### src/rtl/timer_share_pkg.sv
// Shared types and constants for the two-requester timer controller.
package timer_share_pkg;

    localparam int N_REQ = 2;

    typedef enum logic [1:0] {
        IDLE    = 2'd0,
        COUNT   = 2'd1,
        RELEASE = 2'd2
    } state_t;

    localparam logic [N_REQ-1:0] GRANT_NONE = 2'b00;
    localparam logic [N_REQ-1:0] GRANT_0    = 2'b01;
    localparam logic [N_REQ-1:0] GRANT_1    = 2'b10;

endpackage

### src/rtl/rr_arbiter2.sv
// Combinational round-robin pick between two requesters.
module rr_arbiter2
    import timer_share_pkg::*;
(
    input  logic [N_REQ-1:0] req,
    input  logic             last,
    output logic [N_REQ-1:0] win
);

    // last holds the index of the previous owner; on contention the other side wins
    always_comb begin
        win = GRANT_NONE;
        case (req)
            2'b01:   win = GRANT_0;
            2'b10:   win = GRANT_1;
            2'b11:   win = last ? GRANT_0 : GRANT_1;
            default: win = GRANT_NONE;
        endcase
    end

endmodule

### src/rtl/timer_share_ctrl.sv
// Shares one down-counting timer between two requesters with round-robin
// arbitration, terminal-count done pulse and release handshake.
module timer_share_ctrl
    import timer_share_pkg::*;
#(
    parameter int WIDTH = 3
) (
    input  logic             clk,
    input  logic             rst,
    input  logic [N_REQ-1:0] req,
    input  logic [WIDTH-1:0] load_val0,
    input  logic [WIDTH-1:0] load_val1,
    input  logic             tick,
    output logic [N_REQ-1:0] grant,
    output logic             busy,
    output logic [WIDTH-1:0] cnt,
    output logic [N_REQ-1:0] done
);

    state_t           state;
    logic             last;
    logic [N_REQ-1:0] win;
    logic             owner_req;

    rr_arbiter2 u_arb (
        .req  (req),
        .last (last),
        .win  (win)
    );

    assign owner_req = (req & grant) != '0;

    always_ff @(posedge clk or negedge rst) begin
        if (!rst) begin
            state <= IDLE;
            last  <= 1'b1;
            grant <= '0;
            busy  <= 1'b0;
            cnt   <= '0;
            done  <= '0;
        end else begin
            done <= '0;
            case (state)
                IDLE: begin
                    if (req != '0) begin
                        state <= COUNT;
                        grant <= win;
                        busy  <= 1'b1;
                        cnt   <= win[0] ? load_val0 : load_val1;
                        last  <= win[1];
                    end
                end
                COUNT: begin
                    // abort outranks a terminal tick in the same cycle
                    if (!owner_req) begin
                        state <= IDLE;
                        grant <= '0;
                        busy  <= 1'b0;
                        cnt   <= '0;
                    end else if (tick) begin
                        if (cnt == '0) begin
                            done  <= grant;
                            state <= RELEASE;
                        end else begin
                            cnt <= cnt - WIDTH'(1);
                        end
                    end
                end
                RELEASE: begin
                    if (!owner_req) begin
                        state <= IDLE;
                        grant <= '0;
                        busy  <= 1'b0;
                        cnt   <= '0;
                    end
                end
                default: begin
                    state <= IDLE;
                    grant <= '0;
                    busy  <= 1'b0;
                    cnt   <= '0;
                end
            endcase
        end
    end

endmodule

### config.mk
export PLATFORM = ihp-sg13g2
export DESIGN_NAME = timer_share_ctrl
export DESIGN_NICKNAME = d
export VERILOG_FILES = /design/src/rtl/timer_share_pkg.sv /design/src/rtl/rr_arbiter2.sv /design/src/rtl/timer_share_ctrl.sv
export SDC_FILE = /design/constraint.sdc
export NUM_CORES = 1
export LEC_CHECK = 0
export BUFFER_PORTS_ARGS = -buffer_cell sg13g2_buf_2
export CAP_MARGIN = 20
export CORE_AREA = 25 25 88 91
export CTS_CLUSTER_DIAMETER = 150
export DETAILED_ROUTE_END_ITERATION = 12
export DIE_AREA = 0 0 113 116
export PLACE_DENSITY = 0.47
export REMOVE_ABC_BUFFERS = 1
export SETUP_SLACK_MARGIN = 0.1
export SKIP_CTS_REPAIR_TIMING = 1
export SYNTH_ARGS = -nofsm -noshare
export SYNTH_HDL_FRONTEND = slang
export SYNTH_SLANG_ARGS = --single-unit
### constraint.sdc
create_clock -name clk -period 3.1 [get_ports clk]
set_clock_uncertainty 0.1 [all_clocks]
set_input_delay 0.775 -clock clk [delete_from_list [all_inputs] [get_ports clk]]
set_output_delay 0.775 -clock clk [all_outputs]
set_load 0.02 [all_outputs]
# Yosys cells after proc, flatten, opt, wreduce, memory -nomap -nowiden
# Cells that the tools add are included.
[totals]
reg_bits = 11
inputBits = 11
elab_cells = 52
[classes]
n_addsub = 1
n_eq_ne = 11
n_mux = 24
bitwise_logic = 1
reduce_logical = 9
[op_table]
columns = ["cell", "count"]
rows = [
  ["2-bit 2-to-1 mux", 11],
  ["3-bit 2-to-1 mux", 6],
  ["2-bit case mux with 3 select lines", 2],
  ["3-bit != test (second input constant)", 3],
  ["3-bit case mux with 3 select lines", 1],
  ["4-bit AND reduction", 2],
  ["2-bit == test (second input constant)", 3],
  ["2-bit != test (second input constant)", 3],
  ["2-bit by 1-bit == test with 1-bit output (second input constant)", 2],
  ["2-bit case mux with 2 select lines", 1],
  ["2-bit AND reduction", 2],
  ["2-bit nonzero test", 2],
  ["3-bit logical NOT", 1],
  ["3-bit by 1-bit subtractor with 3-bit output (second input constant)", 1],
  ["2-bit AND", 1],
  ["2-bit logical NOT", 1],
  ["1-bit 2-to-1 mux", 2],
  ["1-bit case mux with 2 select lines", 1],
  ["2-bit OR reduction", 1],
]

# Logic depth before layout (Yosys ltp)
# Gate-level depths: netlist (run 1).
[depth]
word_depth = 5
depth_mapped = 5
ltp_nobuf = 5

# Cells and area by module
# Synthesis (run 1) repeated with hierarchy kept, for this count alone.
[hier_totals]
cells_unflattened = 64
area_unflattened_um2 = 1081.3
[modules_own_cells]
columns = ["mod", "instances", "cells_per_inst", "area_each_um2", "seq_area_each_um2"]
rows = [
  ["timer_share_ctrl", 1, 60, 1048.6, 538.9],
  ["rr_arbiter2", 1, 4, 32.7, 0.0],
]

# Worst setup path before layout (run 1)
# OpenSTA, ideal clock, no wires.
[synth_path]
path_type = "in2reg"
start = "in req[0]"
end = "reg cnt[1]"
setup_ns = 0.123
arrival_ns = 1.387
t_required_ns = 2.877
setup_slack_ns = 1.490
path_stages = 5
path_cell_list = "a22oi_1 -> o21ai_1 -> a21o_2 -> o21ai_1 -> o21ai_1"
[synth_via]
elab_chain_len = 5
[synth_lines]
columns = ["element", "line", "text"]
rows = [
  ["start: declaration", "timer_share_ctrl.sv:10", "input logic [N_REQ-1:0] req,"],
  ["2-bit == test or 2-bit by 1-bit == test with 1-bit output (tied branches)", "rr_arbiter2.sv:13", "case (req)"],
  ["2-bit case mux with 3 select lines", "rr_arbiter2.sv:13", ""],
  ["3-bit 2-to-1 mux", "timer_share_ctrl.sv:49", "cnt <= win[0] ? load_val0 : load_val1;"],
  ["3-bit 2-to-1 mux", "timer_share_ctrl.sv:45", "if (req != '0) begin"],
  ["3-bit case mux with 3 select lines", "timer_share_ctrl.sv:43", "case (state)"],
  ["end signal: assignment", "timer_share_ctrl.sv:49", ""],
  ["end signal: assignment", "timer_share_ctrl.sv:65", "cnt <= cnt - WIDTH'(1);"],
  ["end: declaration", "timer_share_ctrl.sv:16", "output logic [WIDTH-1:0] cnt,"],
]
# Several ways; a longest one is shown, not always the timed one. The select of a mux whose other input is x is not followed.
# A chain may end at the register's enable or synchronous reset.

# Final worst setup path (run 1)
[layout_path]
start = "in req[0]"
end = "reg cnt[2]"
# The elaborated chain is that of the path after synthesis.

==> results of run 1 <==
cells in the mapped netlist:
library cell / instances
a221oi_1: 1
nor3_1: 1
nor3_2: 1
and2_1: 2
nor2_1: 5
a21o_2: 1
or2_1: 1
o21ai_1: 10
inv_1: 4
nor2b_1: 1
nand2b_1: 2
a21o_1: 1
a22oi_1: 3
or4_2: 1
or2_2: 1
a21oi_1: 4
and4_1: 2
nand2_1: 4
dfrbpq_1: 11
mux2_1: 3
layout make-up:
| class | count | area share (%) |
|---|---|---|
| Multi-Input combinational cell | 44 | 37.2 |
| Clock buffer | 3 | 2.22 |
| Inverter | 4 | 1.77 |
| Timing Repair Buffer | 20 | 14.5 |
| Clock inverter | 1 | 0.443 |
| Sequential cell | 11 | 43.9 |
critical path: cells and delay by family:
| kind | cells | cell delay (ps) |
|---|---|---|
| AOI/OAI and AO/OA | 5 | 760 |
| buffers and inverters | 1 | 70 |
flip-flops by register name (all words and copies together), names as in the netlist:
register,flops
cnt,3
done,2
grant,2
state,2
busy,1
last,1
layout by cell type, fill, tap and decap left out:
cell,Yosys,layout
buf_2,0,21
dfrbpq_1,11,11
o21ai_1,10,10
inv_1,4,5
nor2_1,5,5
nand2_1,4,4
a21oi_1,4,4
a22oi_1,3,3
mux2_1,3,3
and4_1,2,2
nand2b_1,2,2
and2_1,2,2
buf_1,0,2
nor3_2,1,1
nor3_1,1,1
or4_2,1,1
a21o_2,1,1
a21o_1,1,1
a221oi_1,1,1
or2_1,1,1
nor2b_1,1,1
or2_2,1,1
stage by stage:
step	instances	worst slack [ps]	cell area [um2]
5_1_grt	83	1380	1230
4_1_cts	83	1480	1230
3_3_place_gp	79	1320	1200
2_1_floorplan	59	1490	1020
6_report	83	1450	1230
3_5_place_dp	79	1290	1200
kinds of logic after synthesis:
group / synth area share (%)
buffers and inverters: 2.14
AND/OR/NAND/NOR: 19.8
multiplexers: 5.35
flip-flops: 52.9
AO/OA/AOI/OAI: 19.8
how the worst min path moves through the flow:
stage,start,end,slack (ps),cells after the start
after floorplan,last$_DFFE_PN1P_,last$_DFFE_PN1P_,170,1
after global placement,busy$_DFFE_PN0P_,busy$_DFFE_PN0P_,190,2
after detailed placement,busy$_DFFE_PN0P_,busy$_DFFE_PN0P_,190,2
after CTS,busy$_DFFE_PN0P_,busy$_DFFE_PN0P_,210,2
after global routing,busy$_DFFE_PN0P_,busy$_DFFE_PN0P_,220,2
final,busy$_DFFE_PN0P_,busy$_DFFE_PN0P_,200,2
power groups by stage:
stage	registers [mW]	logic, mW	clock network [mW]
2_1_floorplan	0.309	0.0953	0
3_3_place_gp	0.298	0.171	0
3_5_place_dp	0.299	0.172	0
4_1_cts	0.296	0.172	0.0526
5_1_grt	0.301	0.189	0.0576
6_report	0.295	0.169	0.0493
metal layers:
layer | share of wire (%) | vias up | global-route usage (%)
Metal1 | - | 268 | -
Metal2 | 51 | 238 | 5.70
Metal3 | 48 | 2 | 4.17
Metal4 | 0.97 | 0 | 0
Metal5 | 0 | - | 0
==> results.txt, run 1 <==
----------------------------------------------------
[Run status]
  Outcome ... finished clean

[Worst setup path]
  Endpoint of the worst setup timing path ... cnt[2]$_DFFE_PN0P_
  Critical path class ... input port to register
  R2R Path End ... cnt[2]$_DFFE_PN0P_
  Worst-path cell with the longest stage delay ... a21o_2
  Setup crit start kind ... input port
  Maximum cell stage delay along the critical path ... 220 ps
  Startpoint of the most critical register-to-register path ... grant[1]$_DFFE_PN0P_
  Worst R2R Path Depth ... 6
  Ordered list of cells on the worst path ... buf_2 > a22oi_1 > o21ai_1 > a21o_2 > o21ai_1 > o21ai_1
  Register-to-register setup slack ... 1900 ps
  WP data required ... 3050 ps
  Most frequent CP cell ... o21ai_1
  Critical Path Start ... req[0]
  CP endpoint kind ... register
  Highest fanout seen on the critical path ... 6
  Arrival @ worst endpoint ... 1600 ps

[STA]
  Fraction of the cycle the final worst path needs ... 53.2%
  Worst Tran Pin Value ... 288 ps
  Fmax ... 607 MHz
  Setup-violating endpoint count in the final report ... 0
  Setup TNS ... 0 ps
  Pins over their slew limit ... 0
  Clock period minus final worst setup slack ... 1650 ps
  Setup repair after global routing missed its margin ... false
  Remaining max-slew budget at the tightest pin ... 88.5%
  Final worst hold slack ... 202 ps
  Count of endpoints failing hold in the final timing report ... 0
  Number of max-fanout violations in the final report ... 0

[Power]
  Relative contribution of sequential cells to total power ... 57.5%
  Ratio of total power to cell area ... 418 nW/um2
  Internal power contribution ... 355 uW
  Switching share of power ... 30.8%
  Fraction of power consumed by combinational cells ... 32.9%
  Net load switching power ... 158 uW
  Max IR drop VDD ... 1.36 mV
  Static power due to leakage ... 177 nW
  Overall Power ... 514 uW
  Clock share of power ... 9.6%

[Logic synthesis]
  Share of synthesized area occupied by flip-flops and latches ... 52.9%
  Largest area contributor in the synthesized netlist ... dfrbpq_1
  Cells after Synth ... 59
  Number of synthesized register bits ... 11
  Synthesized area ... 1020 um2
  Largest cells by area after synthesis ... dfrbpq_1 (53%), o21ai_1 (8.9%), mux2_1 (5.3%), a21oi_1 (3.6%), nor2_1 (3.6%)
  Number of distinct library cell variants in the gate-level netlist after synthesis ... 20
  Number of warning messages in the yosys log ... 1
  Average instance area after synthesis ... 17.3 um2
  Area share of the largest cell type after synthesis ... 52.9%

[Die]
  Core area ... 4010 um2
  DIE HEIGHT ... 116 um
  Die W ... 113 um
  Total number of placement rows ... 17
  Number of top-level pins ... 19
  Tapcell Cnt ... 0
  Overall die area ... 13100 um2
  Initial Utilization ... 25.4%

[Cells and area]
  Share of the core filled with cells in the final layout ... 30.6%
  # fillers ... 275
  Net total in the final layout ... 95
  Area used by multi-input combinational logic ... 457 um2
  Area Growth Syn to Fin ... 20.7%
  Seq. cell area ... 539 um2
  Share of layout cells above drive strength 1 ... 30.1%
  Antenna diode instance count ... 0

[Job]
  Max-Cap Viols ... 0

[Routing]
  Length of routed wiring on Metal2 ... 1110 um
  Final ANT Viol Nets ... 0
  WL Metal4 ... 21 um
  Initial DRC count ... 56
  Total via count after detailed routing ... 508
  Count of TritonRoute iterations in the first routing pass ... 3
  Final routed DRC violation total ... 0
  Vias/cell ... 6.12
  Metal3 WL ... 1040 um
  Routed wirelength normalized by instance count ... 26.2 um
  Routed wire length ... 2180 um

[Global routing]
  Number of global-route vias before repair ... 536
  Overall Global Routing Usage ... 2.43%
  Number of antenna violations at the first check in global routing ... 0
  Pin count of the biggest net entering global routing ... 9
  Global-route wire length before repair ... 3410 um
  Overflow left after global routing ... 0

[CTS]
  Number of buffers between clock root and the deepest sink ... 2
  CTS Root Cell ... buf_2
  Total clock buffers created by CTS ... 3
  Number of H-tree levels ... 1
  TritonCTS clock tree ... done
  Clock sinks ... 11
  Clock transition at the registers of the reported paths ... 60 ps
  Worst skew pair latency ... 160 ps

[Place]
  Port bufs ... 18
  Post-DP HPWL ... 1780 um
  Routability Congestion ... 0.492

[Hold path]
  Hold crit path type ... register to register

----------------------------------------------------
(Power assumes the default switching activity.)
==> run 2, diff against run 1 <==
--- a/config.mk
+++ b/config.mk
@@ -11,7 +11,7 @@
 export CTS_CLUSTER_DIAMETER = 150
 export DETAILED_ROUTE_END_ITERATION = 12
 export DIE_AREA = 0 0 113 116
-export PLACE_DENSITY = 0.47
+export PLACE_DENSITY = 0.48
 export REMOVE_ABC_BUFFERS = 1
 export SETUP_SLACK_MARGIN = 0.1
 export SKIP_CTS_REPAIR_TIMING = 1
==> constraint.sdc (replaced) <==
create_clock -name clk -period 1.36 [get_ports clk]
set_clock_uncertainty 0.1 [all_clocks]
set_input_delay 0.34 -clock clk [delete_from_list [all_inputs] [get_ports clk]]
set_output_delay 0.34 -clock clk [all_outputs]
set_load 0.02 [all_outputs]
==> run 2 against run 1 <==
  * Design area rose by 1.2%
  * Critical path depth did not move
  * Hold slack improved by 8.4 ps
  * Global-route usage barely moved
  * Sequential share of layout area fell by 0.51 points
  * Via count fell by 1.6%
  * Sequential power rose by 130%
  * Highest routed layer unchanged
==> results.txt, run 2 (synthesis results as in run 1) <==
----------------------------------------------------
[STA]
  Clock period minus final worst setup slack ... 1170 ps
  Setup repair after global routing missed its margin ... false
  Pins over their slew limit ... 0
  Worst Tran Pin Value ... 275 ps
  Fmax ... 855 MHz
  Count of endpoints failing hold in the final timing report ... 0
  Remaining max-slew budget at the tightest pin ... 89.0%
  Number of max-fanout violations in the final report ... 0
  Setup TNS ... 0 ps
  Fraction of the cycle the final worst path needs ... 86.0%
  Setup-violating endpoint count in the final report ... 0

[Die]
  Number of top-level pins ... 19
  DIE HEIGHT ... 116 um
  Die W ... 113 um
  Total number of placement rows ... 17
  Core area ... 4010 um2
  Tapcell Cnt ... 0
  Overall die area ... 13100 um2
  Initial Utilization ... 25.4%

[Worst setup path]
  Highest fanout seen on the critical path ... 6
  Critical path class ... register to register
  Maximum cell stage delay along the critical path ... 240 ps
  Ordered list of cells on the worst path ... a22oi_1 > nor3_2 > buf_1 > nor2b_1 > o21ai_1 > o21ai_1
  Worst-path cell with the longest stage delay ... dfrbpq_1
  Worst R2R Path Depth ... 6
  Number of buffers and inverters on the critical path ... 1
  Kind of cell adding the most delay to the critical path ... simple AND/OR/NAND/NOR gates
  Logic depth of the worst path, buffers included ... 6
  Most frequent CP cell ... o21ai_1
  CP endpoint kind ... register
  Setup crit start kind ... register
  WP data required ... 1300 ps
  Arrival @ worst endpoint ... 1110 ps

[CTS]
  Worst skew pair latency ... 170 ps
  TritonCTS clock tree ... done
  Number of buffers between clock root and the deepest sink ... 2
  CTS Root Cell ... buf_2
  Clock transition at the registers of the reported paths ... 70 ps
  Clock sinks ... 11
  Number of H-tree levels ... 1
  Total clock buffers created by CTS ... 3

[Cells and area]
  Highest-count cells in the layout ignoring fill and taps ... buf_2 (21), dfrbpq_1 (11), o21ai_1 (10)
  Net total in the final layout ... 97
  Antenna diode instance count ... 0
  Final cell count without fillers ... 85
  # fillers ... 274
  Flip-flop count of the largest register, all copies and words added ... 3
  Most common cell after layout, fill and taps aside ... buf_2
  Seq. cell area ... 539 um2
  Share of layout cells above drive strength 1 ... 29.4%
  Area used by multi-input combinational logic ... 457 um2
  Area Growth Syn to Fin ... 22.1%
  Area of all placed cells without fillers ... 1240 um2
  Largest Register ... cnt

[Place]
  Total cell area at the placement stage ... 1200 um2
  Routability Congestion ... 0.488
  Placed cells ... 80
  Post-DP HPWL ... 1770 um
  Port bufs ... 18

[Global routing]
  Pin count of the biggest net entering global routing ... 8
  Overall Global Routing Usage ... 2.47%
  Number of global-route vias before repair ... 519
  Global-route wire length before repair ... 3330 um
  Overflow left after global routing ... 0
  Number of antenna violations at the first check in global routing ... 0

[Routing]
  Count of TritonRoute iterations in the first routing pass ... 2
  Routed wirelength normalized by instance count ... 25.7 um
  Vias/cell ... 5.88
  Initial DRC count ... 56
  Total via count after detailed routing ... 500
  Routed wire length ... 2180 um
  Final routed DRC violation total ... 0
  Final ANT Viol Nets ... 0

[Power]
  Ratio of total power to cell area ... 946 nW/um2
  Static power due to leakage ... 178 nW
  Overall Power ... 1.18 mW
  Max IR drop VDD ... 2.56 mV

[Hold path]
  Instance count along the most critical hold path ... 1
  Hold crit path type ... register to register

[Run status]
  Outcome ... finished clean

[Job]
  Max-Cap Viols ... 0

----------------------------------------------------
==> run 2: per-layer routing <==
layer	global-route usage, %	share of wire, %	vias to the layer above	wire length, um
Metal1	-	-	272	-
Metal2	6.33	53	222	1160
Metal3	3.78	45	6	985
Metal4	0	1.5	0	33
Metal5	0	0	-	0
==> run 2: layout make-up <==
type                       instances  share of cell area, %
inverter                           4                   1.75
clock inverter                     1                  0.438
multi-input combinational         44                   36.8
sequential                        11                   43.4
clock buffer                       3                   2.19
timing repair buffer              22                   15.5
==> run 2: through the flow <==
stage | worst slack, ps | hold slack (ps) | utilization, %
floorplan | 185 | 174 | -
global placement | 55.8 | 196 | 30.0
detailed placement | 59.0 | 193 | 30.0
CTS | 216 | 213 | 30.8
global route | 102 | 227 | 31.0
finish | 191 | 210 | 31.0
==> run 2: final timing paths <==
kind	start	endpoint	slack, ps
min reg2reg	last$_DFFE_PN1P_	last$_DFFE_PN1P_	210
max in group asynchronous	rst	cnt[1]$_DFFE_PN0P_	620
min in group asynchronous	rst	last$_DFFE_PN1P_	300
max reg2reg	grant[0]$_DFFE_PN0P_	cnt[2]$_DFFE_PN0P_	190
max	grant[0]$_DFFE_PN0P_	cnt[2]$_DFFE_PN0P_	190
min	last$_DFFE_PN1P_	last$_DFFE_PN1P_	210
==> run 2: power by group <==
group | total, mW | internal (mW) | switching, mW
registers | 0.667 | 0.598 | 0.0691
clock network | 0.115 | 0.0464 | 0.0688
logic | 0.393 | 0.169 | 0.224
total | 1.18 | 0.814 | 0.362
==> run 3, diff against run 2 <==
--- a/config.mk
+++ b/config.mk
@@ -5,13 +5,14 @@
 export SDC_FILE = /design/constraint.sdc
 export NUM_CORES = 1
 export LEC_CHECK = 0
+export ABC_AREA = 1
 export BUFFER_PORTS_ARGS = -buffer_cell sg13g2_buf_2
 export CAP_MARGIN = 20
 export CORE_AREA = 25 25 88 91
 export CTS_CLUSTER_DIAMETER = 150
 export DETAILED_ROUTE_END_ITERATION = 12
 export DIE_AREA = 0 0 113 116
-export PLACE_DENSITY = 0.48
+export PLACE_DENSITY = 0.54
 export REMOVE_ABC_BUFFERS = 1
 export SETUP_SLACK_MARGIN = 0.1
 export SKIP_CTS_REPAIR_TIMING = 1
==> run 3 against run 2 <==
  * Die area stayed put
  * Wire length grew 1.0%
  * Utilization up 4.2 points
  * Global-route usage is essentially flat
  * Count of clock-buffer cells in the layout did not move
  * Non-clock buffer count fell by 3
  * Area after synthesis is 19% higher
  * Register-to-register slack improved by 240 ps
  * Total power grew 3.9%
==> results.txt, run 3 <==
----------------------------------------------------
[Job]
  Max-Cap Viols ... 0

[Global routing]
  Overall Global Routing Usage ... 2.50%
  Global-route wire length before repair ... 3580 um
  Number of antenna violations at the first check in global routing ... 0
  Overflow left after global routing ... 0
  Pin count of the biggest net entering global routing ... 9
  Number of global-route vias before repair ... 629

[Cells and area]
  Area used by multi-input combinational logic ... 564 um2
  Highest-count cells in the layout ignoring fill and taps ... nand2_1 (29), buf_2 (21), inv_1 (17)
  Flip-flop count of the largest register, all copies and words added ... 3
  Largest Register ... cnt
  Share of layout cells above drive strength 1 ... 28.2%
  Area Growth Syn to Fin ... 16.8%
  Most common cell after layout, fill and taps aside ... nand2_1
  Seq. cell area ... 539 um2
  Net total in the final layout ... 129
  Area of all placed cells without fillers ... 1410 um2
  # fillers ... 281
  Antenna diode instance count ... 0
  Final cell count without fillers ... 117

[STA]
  Remaining max-slew budget at the tightest pin ... 91.2%
  Worst Tran Pin Value ... 221 ps
  Clock period minus final worst setup slack ... 980 ps
  Number of max-fanout violations in the final report ... 0
  Setup repair after global routing missed its margin ... false
  Pins over their slew limit ... 0
  Fraction of the cycle the final worst path needs ... 72.1%
  Fmax ... 1020 MHz
  Setup-violating endpoint count in the final report ... 0
  Count of endpoints failing hold in the final timing report ... 0
  Setup TNS ... 0 ps

[Logic synthesis]
  Synthesized area ... 1210 um2
  Cells after Synth ... 94
  Library cell with the highest instance count after synthesis ... nand2_1
  Number of distinct library cell variants in the gate-level netlist after synthesis ... 17
  Number of synthesized register bits ... 11
  Area share of the largest cell type after synthesis ... 44.6%
  Largest cells by area after synthesis ... dfrbpq_1 (45%), nand2_1 (17%), inv_1 (7.2%), nand3_1 (6.0%), nand2_2 (3.6%)
  Number of warning messages in the yosys log ... 1
  Top cells by instance count after synthesis ... nand2_1 (29), inv_1 (16), dfrbpq_1 (11)
  Dominant combinational cell family by area after synthesis ... simple AND/OR/NAND/NOR gates
  Average instance area after synthesis ... 12.9 um2
  Complex-gate fraction of the synthesized area ... 4.95%
  Top FF cell, synth ... dfrbpq_1
  Largest area contributor in the synthesized netlist ... dfrbpq_1
  Share of synthesized cell area in and, or, nand and nor gates ... 39.3%
  Parity-gate share of the synthesized area counting xor and xnor cells ... 2.40%
  Share of synthesized area occupied by flip-flops and latches ... 44.6%
  Proportion of synthesized area in mux cells ... 0%

[Routing]
  WL Metal4 ... 18 um
  Count of TritonRoute iterations in the first routing pass ... 4
  Routed wire length ... 2200 um
  Final routed DRC violation total ... 0
  Routed wirelength normalized by instance count ... 18.8 um
  Vias/cell ... 5.09
  Metal3 WL ... 858 um
  Final ANT Viol Nets ... 0
  Initial DRC count ... 30
  Total via count after detailed routing ... 596
  Length of routed wiring on Metal2 ... 1330 um

[Power]
  Internal power contribution ... 821 uW
  Net load switching power ... 401 uW
  Clock share of power ... 9.2%
  Fraction of power consumed by combinational cells ... 36.8%
  Max IR drop VDD ... 2.60 mV
  Static power due to leakage ... 165 nW
  Relative contribution of sequential cells to total power ... 54.0%
  Overall Power ... 1.22 mW
  Switching share of power ... 32.8%
  Ratio of total power to cell area ... 866 nW/um2

[Die]
  Core area ... 4010 um2
  Number of top-level pins ... 19
  Total number of placement rows ... 17
  Die W ... 113 um
  DIE HEIGHT ... 116 um
  Initial Utilization ... 30.1%
  Overall die area ... 13100 um2
  Tapcell Cnt ... 0

[Worst setup path]
  Ordered list of cells on the worst path ... buf_2
  WP data required ... 920 ps
  Highest fanout seen on the critical path ... 6
  CP endpoint kind ... output port
  Number of buffers and inverters on the critical path ... 1
  Worst-path cell with the longest stage delay ... dfrbpq_1
  Kind of cell adding the most delay to the critical path ... flip-flops
  Maximum cell stage delay along the critical path ... 250 ps
  Setup crit start kind ... register
  Critical path class ... register to output port
  Worst R2R Path Depth ... 6
  Arrival @ worst endpoint ... 540 ps
  Logic depth of the worst path, buffers included ... 1

[CTS]
  Clock sinks ... 11
  TritonCTS clock tree ... done
  Number of H-tree levels ... 1
  Worst skew pair latency ... 160 ps
  Clock transition at the registers of the reported paths ... 70 ps
  Number of buffers between clock root and the deepest sink ... 2
  Total clock buffers created by CTS ... 3
  CTS Root Cell ... buf_2

[Run status]
  Outcome ... finished clean

[Place]
  Port bufs ... 18
  Total cell area at the placement stage ... 1380 um2
  Placed cells ... 113
  Routability Congestion ... 0.511
  Post-DP HPWL ... 1890 um

[Hold path]
  Instance count along the most critical hold path ... 2
  Hold crit path type ... register to register

----------------------------------------------------
run 3: cell types whose count changed after synthesis, moves of 2 or more:
| cell | delta |
|---|---|
| nand2_2 | +4 |
| and2_1 | -2 |
| a22oi_1 | -3 |
| a21oi_1 | -3 |
| and4_1 | -2 |
| inv_1 | +12 |
| nor2_2 | +4 |
| nand2_1 | +25 |
| nand3_1 | +8 |
| mux2_1 | -3 |
| o21ai_1 | -6 |
| xnor2_1 | +2 |
run 3: metal layers:
| metal | GRT usage [%] | vias up | share of wire (%) |
|---|---|---|---|
| Metal5 | 0 | - | 0 |
| Metal4 | 0 | 0 | 0.82 |
| Metal3 | 3.64 | 8 | 39 |
| Metal2 | 6.65 | 248 | 60 |
| Metal1 | - | 340 | - |
run 3: power by group through the flow:
stage,Combinational (mW),Clock [mW],Sequential [mW]
floorplan,0.274,0,0.703
global route,0.509,0.131,0.672
finish,0.450,0.112,0.660
detailed placement,0.454,0,0.672
global placement,0.459,0,0.668
CTS,0.458,0.116,0.663
run 3: final timing paths:
| check | from | endpoint | slack [ps] |
|---|---|---|---|
| setup / recovery | cnt[0]$_DFFE_PN0P_ | cnt[0] | 380 |
| hold / removal | busy$_DFFE_PN0P_ | busy$_DFFE_PN0P_ | 210 |
| setup reg to reg | state[0]$_DFFE_PN0P_ | grant[0]$_DFFE_PN0P_ | 430 |
| hold reg to reg | busy$_DFFE_PN0P_ | busy$_DFFE_PN0P_ | 210 |
| max in group asynchronous | rst | state[0]$_DFFE_PN0P_ | 600 |
| min in group asynchronous | rst | cnt[1]$_DFFE_PN0P_ | 270 |
run 3: cells by family after synthesis:
kind of cell | count (synthesis)
buf+inv | 18
simple gates | 57
compound gates | 6
flops | 11
xor+xnor | 2
run 3: stage by stage:
step / hold slack [ps] / setup WS [ps] / util [%]
CTS: 216 / 363 / 35.2
detailed placement: 197 / 249 / 34.4
global route: 245 / 328 / 35.2
floorplan: 190 / 422 / -
global placement: 194 / 228 / 34.4
finish: 211 / 380 / 35.2
run 3: cell type report:
cell class,count,share of cell area [%]
multi-input cells,65,40.0
clock inverters,1,0.386
inverters,18,7.46
flip-flops and latches,11,38.2
clock buffers,3,1.93
repair buffers,19,12.1
